--- src/rtl/board_state_ctrl.sv ---
// board_state_ctrl
//   Owns the registered 3x3 tic-tac-toe board and drives pos1..pos9 into an
//   external combinational winner detector. It accepts one move request per
//   cycle and validates it. A valid move writes the mover's mark. The next
//   cycle (CHECK) samples winner/who_win. The controller then either
//   alternates the turn or freezes the board in OVER on a win or a
//   full-board draw.
//   Optional feature macro: UNDO_EN (adds `undo` and a one-deep last-move
//   register).
// Ports
//   clk, rst              rising-edge clock, synchronous active-high reset
//   new_game              clear board and return to PLAY (drops same-cycle move)
//   move_valid, move_pos  move request strobe and square 1..9 (row-major)
//   winner, who_win       from the detector, combinational on pos*
//   undo (UNDO_EN only)   take back the last accepted move
//   pos1..pos9            square contents: 00 empty, 01 X, 10 O
//   turn                  mark of the player to move
//   move_accept/reject    1-cycle result pulses
//   move_count            squares filled, 0..9
//   game_over, win_mark, draw  end-of-game status
module board_state_ctrl #(
  parameter logic [1:0] FIRST_PLAYER = 2'b01
) (
  input  logic       clk,
  input  logic       rst,
  input  logic       new_game,
  input  logic       move_valid,
  input  logic [3:0] move_pos,
  input  logic       winner,
  input  logic [1:0] who_win,
`ifdef UNDO_EN
  input  logic       undo,
`endif
  output logic [1:0] pos1, pos2, pos3, pos4, pos5, pos6, pos7, pos8, pos9,
  output logic [1:0] turn,
  output logic       move_accept,
  output logic       move_reject,
  output logic [3:0] move_count,
  output logic       game_over,
  output logic [1:0] win_mark,
  output logic       draw
);

  typedef enum logic [1:0] {PLAY = 2'd0, CHECK = 2'd1, OVER = 2'd2} state_t;

  state_t          state, state_nxt;
  logic [8:0][1:0] board, board_nxt;
  logic [1:0]      turn_nxt, win_mark_nxt;
  logic [3:0]      count_nxt;
  logic            accept_nxt, reject_nxt, over_nxt, draw_nxt;

  logic [3:0] idx;
  logic       pos_ok, sq_free, do_move, do_undo;

  assign idx     = move_pos - 4'd1;
  assign pos_ok  = (move_pos >= 4'd1) && (move_pos <= 4'd9);
  assign sq_free = pos_ok && (board[idx] == 2'b00);

`ifdef UNDO_EN
  logic       last_vld, last_vld_nxt;
  logic [3:0] last_idx, last_idx_nxt;
  assign do_undo = (state == PLAY) && undo && last_vld && (move_count != 4'd0);
`else
  assign do_undo = 1'b0;
`endif

  // An undo in the same cycle as a move request wins; the move is refused.
  assign do_move = (state == PLAY) && move_valid && sq_free && !do_undo;

  // State register
  always_ff @(posedge clk) begin
    if (rst) state <= PLAY;
    else     state <= state_nxt;
  end

  // Next-state logic
  always_comb begin
    state_nxt = state;
    if (new_game) state_nxt = PLAY;
    else begin
      case (state)
        PLAY:    if (do_move) state_nxt = CHECK;
        CHECK:   state_nxt = (winner || move_count == 4'd9) ? OVER : PLAY;
        OVER:    state_nxt = OVER;
        default: state_nxt = PLAY;
      endcase
    end
  end

  // Output / datapath next values
  always_comb begin
    board_nxt    = board;
    turn_nxt     = turn;
    count_nxt    = move_count;
    accept_nxt   = 1'b0;
    reject_nxt   = 1'b0;
    over_nxt     = game_over;
    draw_nxt     = draw;
    win_mark_nxt = win_mark;
`ifdef UNDO_EN
    last_vld_nxt = last_vld;
    last_idx_nxt = last_idx;
`endif
    if (new_game) begin
      board_nxt    = '0;
      turn_nxt     = FIRST_PLAYER;
      count_nxt    = 4'd0;
      over_nxt     = 1'b0;
      draw_nxt     = 1'b0;
      win_mark_nxt = 2'b00;
`ifdef UNDO_EN
      last_vld_nxt = 1'b0;
`endif
    end else begin
      reject_nxt = move_valid && !do_move;
      if (do_move) begin
        board_nxt[idx] = turn;
        count_nxt      = move_count + 4'd1;
        accept_nxt     = 1'b1;
`ifdef UNDO_EN
        last_vld_nxt   = 1'b1;
        last_idx_nxt   = idx;
`endif
      end
`ifdef UNDO_EN
      if (do_undo) begin
        board_nxt[last_idx] = 2'b00;
        count_nxt           = move_count - 4'd1;
        turn_nxt            = ~turn;
        last_vld_nxt        = 1'b0;
      end
`endif
      // The winner check precedes the draw check so a win on the ninth
      // move is reported as a win.
      if (state == CHECK) begin
        if (winner) begin
          win_mark_nxt = who_win;
          over_nxt     = 1'b1;
        end else if (move_count == 4'd9) begin
          draw_nxt = 1'b1;
          over_nxt = 1'b1;
        end else begin
          turn_nxt = ~turn;
        end
      end
    end
  end

  always_ff @(posedge clk) begin
    if (rst) begin
      board       <= '0;
      turn        <= FIRST_PLAYER;
      move_count  <= 4'd0;
      move_accept <= 1'b0;
      move_reject <= 1'b0;
      game_over   <= 1'b0;
      draw        <= 1'b0;
      win_mark    <= 2'b00;
`ifdef UNDO_EN
      last_vld    <= 1'b0;
      last_idx    <= 4'd0;
`endif
    end else begin
      board       <= board_nxt;
      turn        <= turn_nxt;
      move_count  <= count_nxt;
      move_accept <= accept_nxt;
      move_reject <= reject_nxt;
      game_over   <= over_nxt;
      draw        <= draw_nxt;
      win_mark    <= win_mark_nxt;
`ifdef UNDO_EN
      last_vld    <= last_vld_nxt;
      last_idx    <= last_idx_nxt;
`endif
    end
  end

  assign pos1 = board[0];
  assign pos2 = board[1];
  assign pos3 = board[2];
  assign pos4 = board[3];
  assign pos5 = board[4];
  assign pos6 = board[5];
  assign pos7 = board[6];
  assign pos8 = board[7];
  assign pos9 = board[8];

endmodule
--- config.mk ---
export PLATFORM = ihp-sg13g2
export DESIGN_NAME = board_state_ctrl
export DESIGN_NICKNAME = d
export VERILOG_FILES = /design/src/rtl/board_state_ctrl.sv
export SDC_FILE = /design/constraint.sdc
export NUM_CORES = 1
export LEC_CHECK = 0
export ABC_AREA = 1
export BUFFER_PORTS_ARGS = -buffer_cell sg13g2_buf_2
export CAP_MARGIN = 40
export CORE_MARGIN = 20
export CORE_UTILIZATION = 25
export CTS_CLUSTER_DIAMETER = 30
export DETAILED_ROUTE_END_ITERATION = 6
export SETUP_SLACK_MARGIN = 0.5
export SYNTH_ARGS = -nofsm -noshare
export SYNTH_HDL_FRONTEND = slang
export SYNTH_SLANG_ARGS = --single-unit
--- constraint.sdc ---
create_clock -name clk -period 2.4 [get_ports clk]
set_input_delay 0.24 -clock clk [delete_from_list [all_inputs] [get_ports clk]]
set_output_delay 0.24 -clock clk [all_outputs]
set_load 0.01 [all_outputs]
* Word level (Yosys, flattened, before mapping)
Index checks and enable logic that the tools add are counted.
** Storage, ports and cells
- Flip-flop bits (word level) :: 32
- Input bits :: 11
- Output and inout port bits :: 30
- Word-level logic and storage cells :: 57
** Cells by class
- $add $sub $neg :: 2
- $lt $le $gt $ge :: 4
- Equal/unequal tests :: 4
- Mux-type cells :: 11
- Bitwise logic cells :: 3
- Reductions and logical operators :: 16
** Operator list (count)
- bitwise mux 18 bit :: 1
- binary-select mux 2 bit (select 4 bit) :: 1
- demux 2 bit (select 4 bit) :: 1
- >= comparator 4 x 1 -> 1 bit (second input constant) :: 2
- 2-to-1 mux 2 bit :: 4
- logical AND 1 bit :: 6
- one-hot mux 2 bit (3 select lines) :: 1
- AND reduction 3 bit :: 2
- less-than comparator 4 x 5 -> 1 bit (second input constant) :: 1
- adder 4 x 1 -> 4 bit (second input constant) :: 1
- equality test 4 bit (second input constant) :: 1
- <= comparator 4 bit (second input constant) :: 1
- logical NOT 2 bit :: 2
- AND reduction 2 bit :: 2
- subtractor 4 x 1 -> 4 bit (second input constant) :: 1
- 2-to-1 mux 1 bit :: 3
- equality test 2 x 1 -> 1 bit (second input constant) :: 1
- equality test 2 bit (second input constant) :: 1
- != test 2 x 1 -> 1 bit (second input constant) :: 1
- NOT 1 bit :: 2
- NOT 2 bit :: 1
- nonzero test 2 bit :: 1
- OR reduction 2 bit :: 1
- logical NOT 1 bit :: 1
- logical OR 1 bit :: 1

* Depth between registers and ports, before layout
Gate-level depths: netlist of run 1.
- Word-level depth :: 8
- Mapped depth :: 13
- Mapped depth without buffers :: 12

* Least setup slack after synthesis of run 1
No wires, ideal clock.
- Path kind :: in2reg
- Start :: in move_pos[1]
- End :: reg board (netlist bit pos5[0])
- Setup time :: 118 ps
- Arrival :: 1102 ps
- Data required time :: 2282 ps
- Setup slack :: 1180 ps
- Stages :: 13
- Buffers on the path :: 1
- Cell sequence :: inv_4 -> nor2_2 -> nand2_1 -> nand2_1 -> nor2b_1 -> nand2_1 -> nand3_1 -> nand2_2 -> nand2_2 -> buf_8 -> nor2_2 -> nand3_1 -> nor2b_1
** On the way
- Longest elaborated chain between the ends :: 6
- Elaborated cells between the ends (all ways) :: 15
- Classes of those cells :: add/sub: 1; order compare: 4; mux: 5; reduce/logical: 5
** Ends and longest elaborated chain
- start: declaration :: RTL line 28 : input logic [3:0] move_pos,
- subtractor 4 x 1 -> 4 bit :: RTL line 55 : assign idx = move_pos - 4'd1;
- less-than comparator 4 x 5 -> 1 bit (not written as such) (tied with other cells) :: RTL line 117 : board_nxt[idx] = turn;
- logical AND 1 bit (not written as such) or 2-to-1 mux 2 bit (tied branches) :: RTL line 117, 57
- 2-to-1 mux 2 bit (not written as such) or logical NOT 2 bit (tied branches) :: RTL line 117, 57
- demux 2 bit (select 4 bit) or logical AND 1 bit (tied branches) :: RTL line 117, 57
- bitwise mux 18 bit or logical AND 1 bit (tied branches) :: RTL line 117, 68
- end signal: assignment :: RTL line 164 : board <= board_nxt;
- end: declaration :: RTL line 47 : logic [8:0][1:0] board, board_nxt;
Parallel ways exist; a longest one is shown, timed or not. The select of a mux whose other input is x is not followed.
A chain may end at the register's enable or synchronous reset.

* Worst setup path in the final report of run 1
- Start :: in move_pos[0]
- End :: reg move_count[2]
** On the way
- Longest elaborated chain between the ends :: 6
- Elaborated cells between the ends (all ways) :: 9
- Classes of those cells :: add/sub: 1; order compare: 2; mux: 2; reduce/logical: 4
** Ends and longest elaborated chain
- subtractor 4 x 1 -> 4 bit :: RTL line 55
- binary-select mux 2 bit (select 4 bit) :: RTL line 57 : assign sq_free = pos_ok && (board[idx] == 2'b00);
- 2-to-1 mux 2 bit (not written as such) :: RTL line 57
- logical NOT 2 bit :: RTL line 57
- logical AND 1 bit (*) :: RTL line 57
- logical AND 1 bit (*) :: RTL line 68 : assign do_move = (state == PLAY) && move_valid && sq_free && !do_undo;
- end signal: assignment :: RTL line 166 : move_count <= count_nxt;
- end: declaration :: RTL line 38 : output logic [3:0] move_count,
Mark *: on every way between the ends. The rest lies on a longest branch, timed or not. The select of a mux whose other input is x is not followed.

==> flow_summary_export.csv, run 1 <==
group,metric,value,unit
cts,path_clk_slew,0.04,ns
synth,ys_types,23,
detailed_routing,drc,0,
flow_run,maxCapViolCount,0,
pwr,swShare,16.2,%
pwr,power.internal,879,uW
pwr,p_leak,505,nW
cts,numCtsBuffers,9,
detailed_routing,routed_via_density,5.05,
finish,areaGrowthSynthToFinish,23.0,%
synth,ys.warnings.count,1,
grt,grt-ovfl-total,0,
place,place_hpwl,5390,um
sta,finClkSkew,0.00268,ns
pwr,p_seq_share,69.2,%
cts,postCtsHoldBufs,0,
sta,fmax,697,MHz
pwr,switchingPower,170,uW
place,routabilityCongestion,0.500,
floorplan,dieWidth,152,um
critical_path,crit_type,"input pin to flip-flop",
critical_path,end_kind,"flip-flop",
sta,layout_min_cycle_time,1.43,ns
cts,cts_tree,"built",
sta,finalHoldViolCount,0,
detailed_routing,drt_iter0_markers,46,
critical_path,crit_fanout,8,
detailed_routing,num_vias,1540,
floorplan,core_area,11800,um^2
cts,root_buffer,"buf_4",
critical_path,crit_arrival,1.52,ns
floorplan,die_h,152,um
sta,drv_fanout,0,
grt,grt_use_total,4.19,%
floorplan,num_tap_cells,0,
critical_path,critPathLaunchType,"input pin",
floorplan,row_count,28,
hold_path,worstHoldPathType,"input pin to flip-flop",
cts,cts_sinks,32,
grt,grt_pass1_wl,10600,um
finish,final_common_cell,"nand2_1",
finish,fin_cells,305,
floorplan,die_area,23000,um^2
grt,grt_max_degree,9,
cts,cts_buffer_depth,2,
synth,synthCells,223,
pwr,pwr-share-comb,6.0,%
status,status,"finished, final reports clean",
grt,antenna_found_initial,0,
synth,ys.flop_type,"dfrbpq_1",
detailed_routing,drtAntennaViolNets,0,
sta,tns,0,ns
pwr,clock_power_share,24.8,%
detailed_routing,routedWlPerCell,21.3,um
finish,layout_common_cells,"50 x nand2_1, 40 x buf_2, 35 x inv_1, 32 x dfrbpq_1, 32 x tiehi",
detailed_routing,drt_first_pass_iters,4,
pwr,p_per_area,274,nW/um^2
sta,fin_crit_sh,59.8,%
place,portBuffers,40,
pwr,vdd_ir_drop_max,1.56,mV
cts,post-cts-setup-buffer-count,0,
sta,worst_pin_slew,0.289,ns
synth,ys_seq_elements,32,
finish,fin_nets,318,
synth,netlist_area,3120,um^2
sta,rsz0062_at_grt,"no",
floorplan,initial_utilization,26.4,%
finish,antenna_cells,0,
critical_path,required,2.49,ns
floorplan,ioPinCount,41,
cts,htreeDepth,3,
detailed_routing,routed_wl,6500,um
sta,setup_viol,0,
finish,drive_gt1_share,20.0,%
synth,synth_area_per_cell,14.0,um^2
place,dp.cells,296,
sta,slew_headroom,88.5,%
cts,cts-resized-gates,0,
grt,grt_pass1_vias,1666,
synth,seq_area_frac_synth,50.3,%
cts,clock_latency,0.22,ns
sta,drv_slew,0,
path summary, 6_finish.rpt:
kind / from / to / slack (ns) / depth (start not counted)
worst max-delay path: move_pos[0] / move_count[2] / 0.97 / 12
worst min-delay path: who_win[1] / win_mark[1] / 0.18 / 3
worst max register to register: pos6[1] / move_count[2] / 0.97 / 12
worst min register to register: draw / draw / 0.29 / 2
power by group through the flow:
stage | Sequential [mW] | Clock (mW) | Combinational (mW)
4_1_cts | 0.725 | 0.271 | 0.0628
6_report | 0.726 | 0.260 | 0.0633
3_5_place_dp | 0.734 | 0 | 0.0626
2_1_floorplan | 0.734 | 0 | 0.0421
5_1_grt | 0.725 | 0.293 | 0.0726
3_3_place_gp | 0.734 | 0 | 0.0610
logic make-up after synthesis:
family	Yosys count	share of synthesized area [%]
AOI/OAI and AO/OA	21	6.46
xor gates and xnor gates	1	0.466
buffers and inverters	39	7.69
DFF	32	50.3
other	1	0.233
and+or+nand+nor	129	34.8
metrics by stage:
| step | area (um^2) | setup slack, ns | power, mW | util [%] | hold slack (ns) |
|---|---|---|---|---|---|
| floorplan | 3340 | 1.18 | 0.776 | - | 0.291 |
| finish | 3830 | 0.965 | 1.05 | 32.5 | 0.179 |
| global route | 3830 | 0.796 | 1.09 | 32.5 | 0.167 |
| CTS | 3830 | 0.959 | 1.06 | 32.5 | 0.163 |
| global placement | 3700 | 0.833 | 0.795 | 31.4 | 0.287 |
| detailed placement | 3700 | 0.742 | 0.796 | 31.4 | 0.288 |
registers in the layout (all words and copies together) (netlist names):
name         count
draw             1
state            2
pos5             2
pos8             2
pos4             2
pos6             2
pos1             2
move_reject      1
move_count       4
pos9             2
pos2             2
move_accept      1
pos7             2
win_mark         2
game_over        1
turn             2
pos3             2
area by class of cell:
cell class              instances  area, um^2
fillers                       814        7950
flip-flops and latches         32        1570
multi-input cells             151        1300
repair buffers                 45         399
tie cells                      32         232
inverters                      36         201
clock buffers                   9         131
metal layers:
metal   vias to the layer above  wire length (um)  global-route usage [%]
Metal3                       25              2630                    6.30
Metal5                        -                 0                       0
Metal2                      650              3650                    10.9
Metal4                        0               216                   0.118
Metal1                      865                 -                       -
worst max-delay path, cell delays in order:
cell and delay [ns]:
buf_2 0.08, nor2b_1 0.18, nand2_1 0.07, nor2b_1 0.09, nand2_1 0.04, nand3_1 0.15, nand2_2 0.12, nand2_2 0.13
buf_1 0.20, nor2_2 0.09, nor2_1 0.05, nor3_1 0.08
synthesized netlist by cell type (2+ instances only):
library cell / n / share of area, %
nor2_2: 5 / 1.7
nor2b_1: 14 / 4.1
a21oi_1: 16 / 4.7
dfrbpq_1: 32 / 50
nand3_1: 8 / 2.3
nor2b_2: 2 / 0.82
nor3_1: 11 / 3.2
nand2_2: 2 / 0.70
nand4_1: 10 / 3.5
nand2_1: 50 / 12
inv_1: 35 / 6.1
nor2_1: 23 / 5.4
o21ai_1: 3 / 0.87
a21oi_2: 2 / 0.93
buf_1: 2 / 0.47
Note: power is estimated with default switching activity, not from simulation.
==> run 2, diff against run 1 <==
- clock period: 2.4 -> 1.3 ns (I/O delays scaled with it)
==> run 2 against run 1 <==
  * Non-clock buffer count rose by 23
  * Flip-flop and latch count unchanged
  * Count of clock-buffer cells in the layout unchanged
  * Clock skew rose by 0.0019 ns
  * Largest power group unchanged
  * Sequential share of layout area decreased by 3.3 points
  * Die area unchanged
  * Clock power grew 87%
  * Via count increased by 6.4%
  * Utilization rose by 3.3 points
  * Wire length increased by 3.5%
==> flow_summary_export.csv, run 2 (synthesized netlist as in run 1, its figures left out) <==
group,metric,value,unit
sta,layout_min_cycle_time,1.16,ns
finish,areaGrowthSynthToFinish,35.6,%
finish,layout_common_cells,"44 x nand2_1, 41 x buf_2, 32 x tiehi, 31 x inv_1, 23 x buf_1",
sta,fmax,859,MHz
pwr,p_leak,483,nW
critical_path,cpMaxStageDelayCell,"dfrbpq_2",
critical_path,path_buf_inv,1,
flow_run,maxCapViolCount,0,
sta,fin_crit_sh,89.6,%
grt,grt_use_total,4.14,%
place,place_hpwl,5300,um
detailed_routing,drt_first_pass_iters,4,
finish,antenna_cells,0,
sta,finalHoldViolCount,0,
cts,htreeDepth,3,
cts,cts_sinks,32,
pwr,switchingPower,330,uW
finish,final_common_cell,"nand2_1",
critical_path,crit_cells,12,
floorplan,die_h,152,um
detailed_routing,drt_iter0_markers,78,
place,portBuffers,40,
hold_path,whs_path_depth,3,
grt,antenna_found_initial,0,
detailed_routing,routed_via_density,5.00,
floorplan,die_area,23000,um^2
detailed_routing,num_vias,1639,
grt,grt_pass1_wl,10600,um
detailed_routing,routed_wl,6720,um
floorplan,dieWidth,152,um
critical_path,worst_r2r_path_depth,12,
critical_path,path_cells,"nor2_2 -> nand2_1 -> nand2_1 -> nor2_1 -> nand2_1 -> nand3_1 -> nand2_2 -> nand2_2 -> buf_1 -> nor2_2 -> nand3_1 -> nor2b_1",
sta,drv_fanout,0,
cts,clock_latency,0.23,ns
grt,gr-usage-metal3,6.60,%
critical_path,crit_type,"flip-flop to flip-flop",
finish,fin_nets,341,
pwr,pwr-share-comb,7.9,%
critical_path,cp_top_family,"simple AND/OR/NAND/NOR gates",
cts,numCtsBuffers,9,
detailed_routing,routedWlPerCell,20.5,um
sta,slew_headroom,90.8,%
critical_path,required,1.41,ns
critical_path,end_kind,"flip-flop",
sta,whs,0.0702,ns
sta,tns,0,ns
finish,drive_gt1_share,32.3,%
critical_path,crit_arrival,1.28,ns
grt,grt_pass1_vias,1695,
detailed_routing,drc,0,
cts,root_buffer,"buf_4",
sta,worst_pin_slew,0.230,ns
place,dp_slack,-0.0422,ns
sta,drv_slew,0,
grt,grt-ovfl-total,0,
sta,rsz0062_at_grt,"yes",
finish,top_register,"move_count",
pwr,vdd_ir_drop_max,3.23,mV
place,routabilityCongestion,0.505,
floorplan,row_count,28,
cts,path_clk_slew,0.04,ns
grt,metal2_usage,10.4,%
floorplan,num_tap_cells,0,
hold_path,worstHoldPathType,"input pin to flip-flop",
detailed_routing,drtAntennaViolNets,0,
pwr,power.internal,1.65,mW
floorplan,initial_utilization,26.4,%
grt,grt_max_degree,9,
critical_path,critPathLaunchType,"flip-flop",
finish,largest_reg_flops,4,
sta,setup_slack,0.135,ns
critical_path,crit_path_frequent_cell,"nand2_1",
pwr,clock_power_share,24.4,%
critical_path,max_stage_delay,0.19,ns
pwr,power.total,1.98,mW
grt,grt_busiest_layer,"Metal2",
pwr,p_seq_share,67.6,%
sta,setup_viol,0,
pwr,p_per_area,470,nW/um^2
finish,num-fill-cells,811,
cts,cts_tree,"built",
critical_path,crit_fanout,5,
sta,finClkSkew,0.00460,ns
cts,postCtsHoldBufs,0,
status,status,"finished, final reports clean",
floorplan,ioPinCount,41,
pwr,swShare,16.6,%
grt,grtUsagemetal4,0,%
floorplan,core_area,11800,um^2
cts,cts_buffer_depth,2,
==> run 2: power by group through the flow <==
| stage | sequential [mW] | clock (mW) | combinational [mW] |
|---|---|---|---|
| finish | 1.34 | 0.485 | 0.157 |
| global route | 1.34 | 0.544 | 0.176 |
| CTS | 1.34 | 0.501 | 0.147 |
| detailed placement | 1.35 | 0 | 0.134 |
| global placement | 1.35 | 0 | 0.132 |
| floorplan | 1.36 | 0 | 0.0783 |
==> run 2: final timing paths <==
| path | startpoint | end | slack [ns] |
|---|---|---|---|
| worst max-delay path | pos8[0] | pos5[0] | 0.14 |
| worst min-delay path | who_win[0] | win_mark[0] | 0.07 |
| worst max register to register | pos8[0] | pos5[0] | 0.14 |
| worst min register to register | draw | draw | 0.30 |
==> run 2: through the flow <==
step / cells / util (%) / instance area [um^2]
6_report: 328 / 35.8 / 4220
4_1_cts: 321 / 34.7 / 4090
2_1_floorplan: 254 / - / 3360
3_3_place_gp: 306 / 32.4 / 3820
3_5_place_dp: 306 / 32.4 / 3820
5_1_grt: 328 / 35.8 / 4220
==> run 2: metal layers <==
layer	share of wire, %	wire, um
Metal3	45	3040
Metal4	0.91	61
Metal2	54	3620
Metal5	0	0
==> run 2: layout make-up <==
| type | count | area [um^2] | area share, % |
|---|---|---|---|
| Tie cell | 32 | 232 | 5.50 |
| Multi-Input combinational cell | 151 | 1420 | 33.6 |
| Sequential cell | 32 | 1590 | 37.6 |
| Timing Repair Buffer | 68 | 633 | 15.0 |
| Inverter | 36 | 220 | 5.20 |
| Clock buffer | 9 | 131 | 3.09 |
==> run 2: timing repair <==
item / CTS / global route
setup endpoints to repair: 31 / 32
pin swaps: 10 / 5
hold endpoints to repair: 0 / 0
setup buffers: 6 / 7
gates resized for setup: 24 / 21
==> run 2: worst min-delay path, delay by kind of cell <==
kind	cells	cell delay, ns
AOI/OAI and AO/OA	1	0.05
buffers and inverters	2	0.09
==> run 3, diff against run 2 <==
- CORE_ASPECT_RATIO: default -> 1.75
==> run 3 against run 2 <==
  * Utilization grew 0.70 points
  * Highest routed layer unchanged
  * Largest power group unchanged
  * Die area grew 1.5%
  * Via count grew 1.4%
  * Critical path depth is the same
  * Power grew 16%
  * Largest cell class unchanged
==> flow_summary_export.csv, run 3 (synthesized netlist as in run 1, its figures left out) <==
group,metric,value,unit
sta,setup_slack,0.0996,ns
detailed_routing,drc,0,
grt,grt_pass1_vias,1663,
sta,finClkSkew,0.00453,ns
critical_path,critPathLaunchType,"flip-flop",
detailed_routing,routed_via_density,4.86,
finish,drive_gt1_share,32.2,%
grt,antenna_found_initial,0,
detailed_routing,drt_first_pass_iters,4,
grt,grt-ovfl-total,0,
detailed_routing,routedWlPerCell,21.4,um
sta,drv_fanout,0,
pwr,vdd_ir_drop_max,6.55,mV
critical_path,path_cells,"nor2_2 -> nand2_1 -> nand2_1 -> nor2b_1 -> nand2_1 -> nand3_1 -> nand2_2 -> nand2_2 -> buf_8 -> nor2_2 -> nor2_2 -> nor3_2",
critical_path,crit_fanout,6,
sta,setup_viol,0,
critical_path,cpMaxStageDelayCell,"dfrbpq_2",
floorplan,row_count,38,
finish,num-fill-cells,838,
place,routabilityCongestion,0.494,
cts,numCtsBuffers,9,
sta,drv_slew,0,
critical_path,crit_type,"flip-flop to flip-flop",
pwr,p_leak,489,nW
finish,fin_cells,342,
cts,htreeDepth,3,
critical_path,path_buf_inv,1,
place,dp_slack,0.0154,ns
finish,largest_reg_flops,4,
cts,cts_tree,"built",
floorplan,num_tap_cells,0,
grt,grt_use_total,4.50,%
critical_path,end_kind,"flip-flop",
sta,tns,0,ns
floorplan,initial_utilization,25.8,%
status,status,"finished, final reports clean",
finish,layout_common_cells,"46 x nand2_1, 46 x buf_2, 32 x tiehi, 32 x buf_1, 31 x inv_1",
critical_path,required,1.34,ns
sta,fin_crit_sh,92.3,%
floorplan,core_area,12100,um^2
critical_path,cp_top_family,"simple AND/OR/NAND/NOR gates",
place,portBuffers,40,
cts,postCtsHoldBufs,0,
sta,worst_pin_slew,0.244,ns
detailed_routing,num_vias,1662,
grt,grt_pass1_wl,11100,um
floorplan,die_area,23300,um^2
finish,antenna_cells,0,
flow_run,maxCapViolCount,0,
critical_path,max_stage_delay,0.18,ns
detailed_routing,drt_iter0_markers,77,
sta,fmax,833,MHz
detailed_routing,drtAntennaViolNets,0,
floorplan,die_h,188,um
cts,root_buffer,"buf_8",
grt,grt_max_degree,9,
sta,whs,0.123,ns
sta,slew_headroom,90.3,%
critical_path,crit_arrival,1.24,ns
finish,top_register,"move_count",
floorplan,ioPinCount,41,
sta,layout_min_cycle_time,1.20,ns
sta,rsz0062_at_grt,"yes",
sta,finalHoldViolCount,0,
place,place_hpwl,5670,um
floorplan,dieWidth,124,um
cts,cts_buffer_depth,2,
cts,clock_latency,0.17,ns
cts,path_clk_slew,0.03,ns
place,dp.cells,311,
finish,areaGrowthSynthToFinish,41.5,%
detailed_routing,routed_wl,7310,um
pwr,p_per_area,522,nW/um^2
hold_path,worstHoldPathType,"input pin to flip-flop",
cts,cts_sinks,32,
finish,fin_nets,355,
## run 3: repair_timing
action                                  in CTS  in global routing
endpoints found under the hold margin        0                  0
gates resized for setup                     21                 24
pin swaps                                    7                 10
endpoints found under the setup margin      31                 32
setup buffers                               13                  9
cloned                                       0                  0
## run 3: through the flow
stage | util, % | power [mW] | instance area, um^2
floorplan | - | 1.43 | 3360
global placement | 31.8 | 1.49 | 3840
detailed placement | 31.8 | 1.49 | 3840
CTS | 35.1 | 2.32 | 4230
global route | 36.5 | 2.39 | 4410
finish | 36.5 | 2.30 | 4410
## run 3: final timing paths
kind                                  from            end  slack, ns  depth (start not counted)
worst min register to register        draw           draw       0.30                          2
worst max-delay path               pos4[0]  move_count[2]        0.1                         12
worst max register to register     pos4[0]  move_count[2]        0.1                         12
worst min-delay path            who_win[0]    win_mark[0]       0.12                          3
## run 3: worst min-delay path: cells and delay by family
family | cells | cell delay (ns)
buffers and inverters | 2 | 0.09
AO/OA/AOI/OAI | 1 | 0.05
## run 3: where the power goes
part	internal [mW]	switching, mW
clock network	0.506	0.284
registers	1.34	0.00394
logic	0.0664	0.0985
## run 3: layout make-up
class | count | area (um^2) | area share, %
clock buffer | 9 | 212 | 4.81
multi-input combinational | 151 | 1410 | 32.0
timing repair buffer | 82 | 744 | 16.9
tie | 32 | 232 | 5.27
inverter | 36 | 220 | 4.98
sequential | 32 | 1590 | 36.0
## run 3: layer usage
metal | share of wire [%] | track usage (%) | wire [um]
Metal5 | 0 | 0 | 0
Metal4 | 3.2 | 0 | 233
Metal3 | 34 | 5.61 | 2520
Metal2 | 62 | 13.4 | 4560
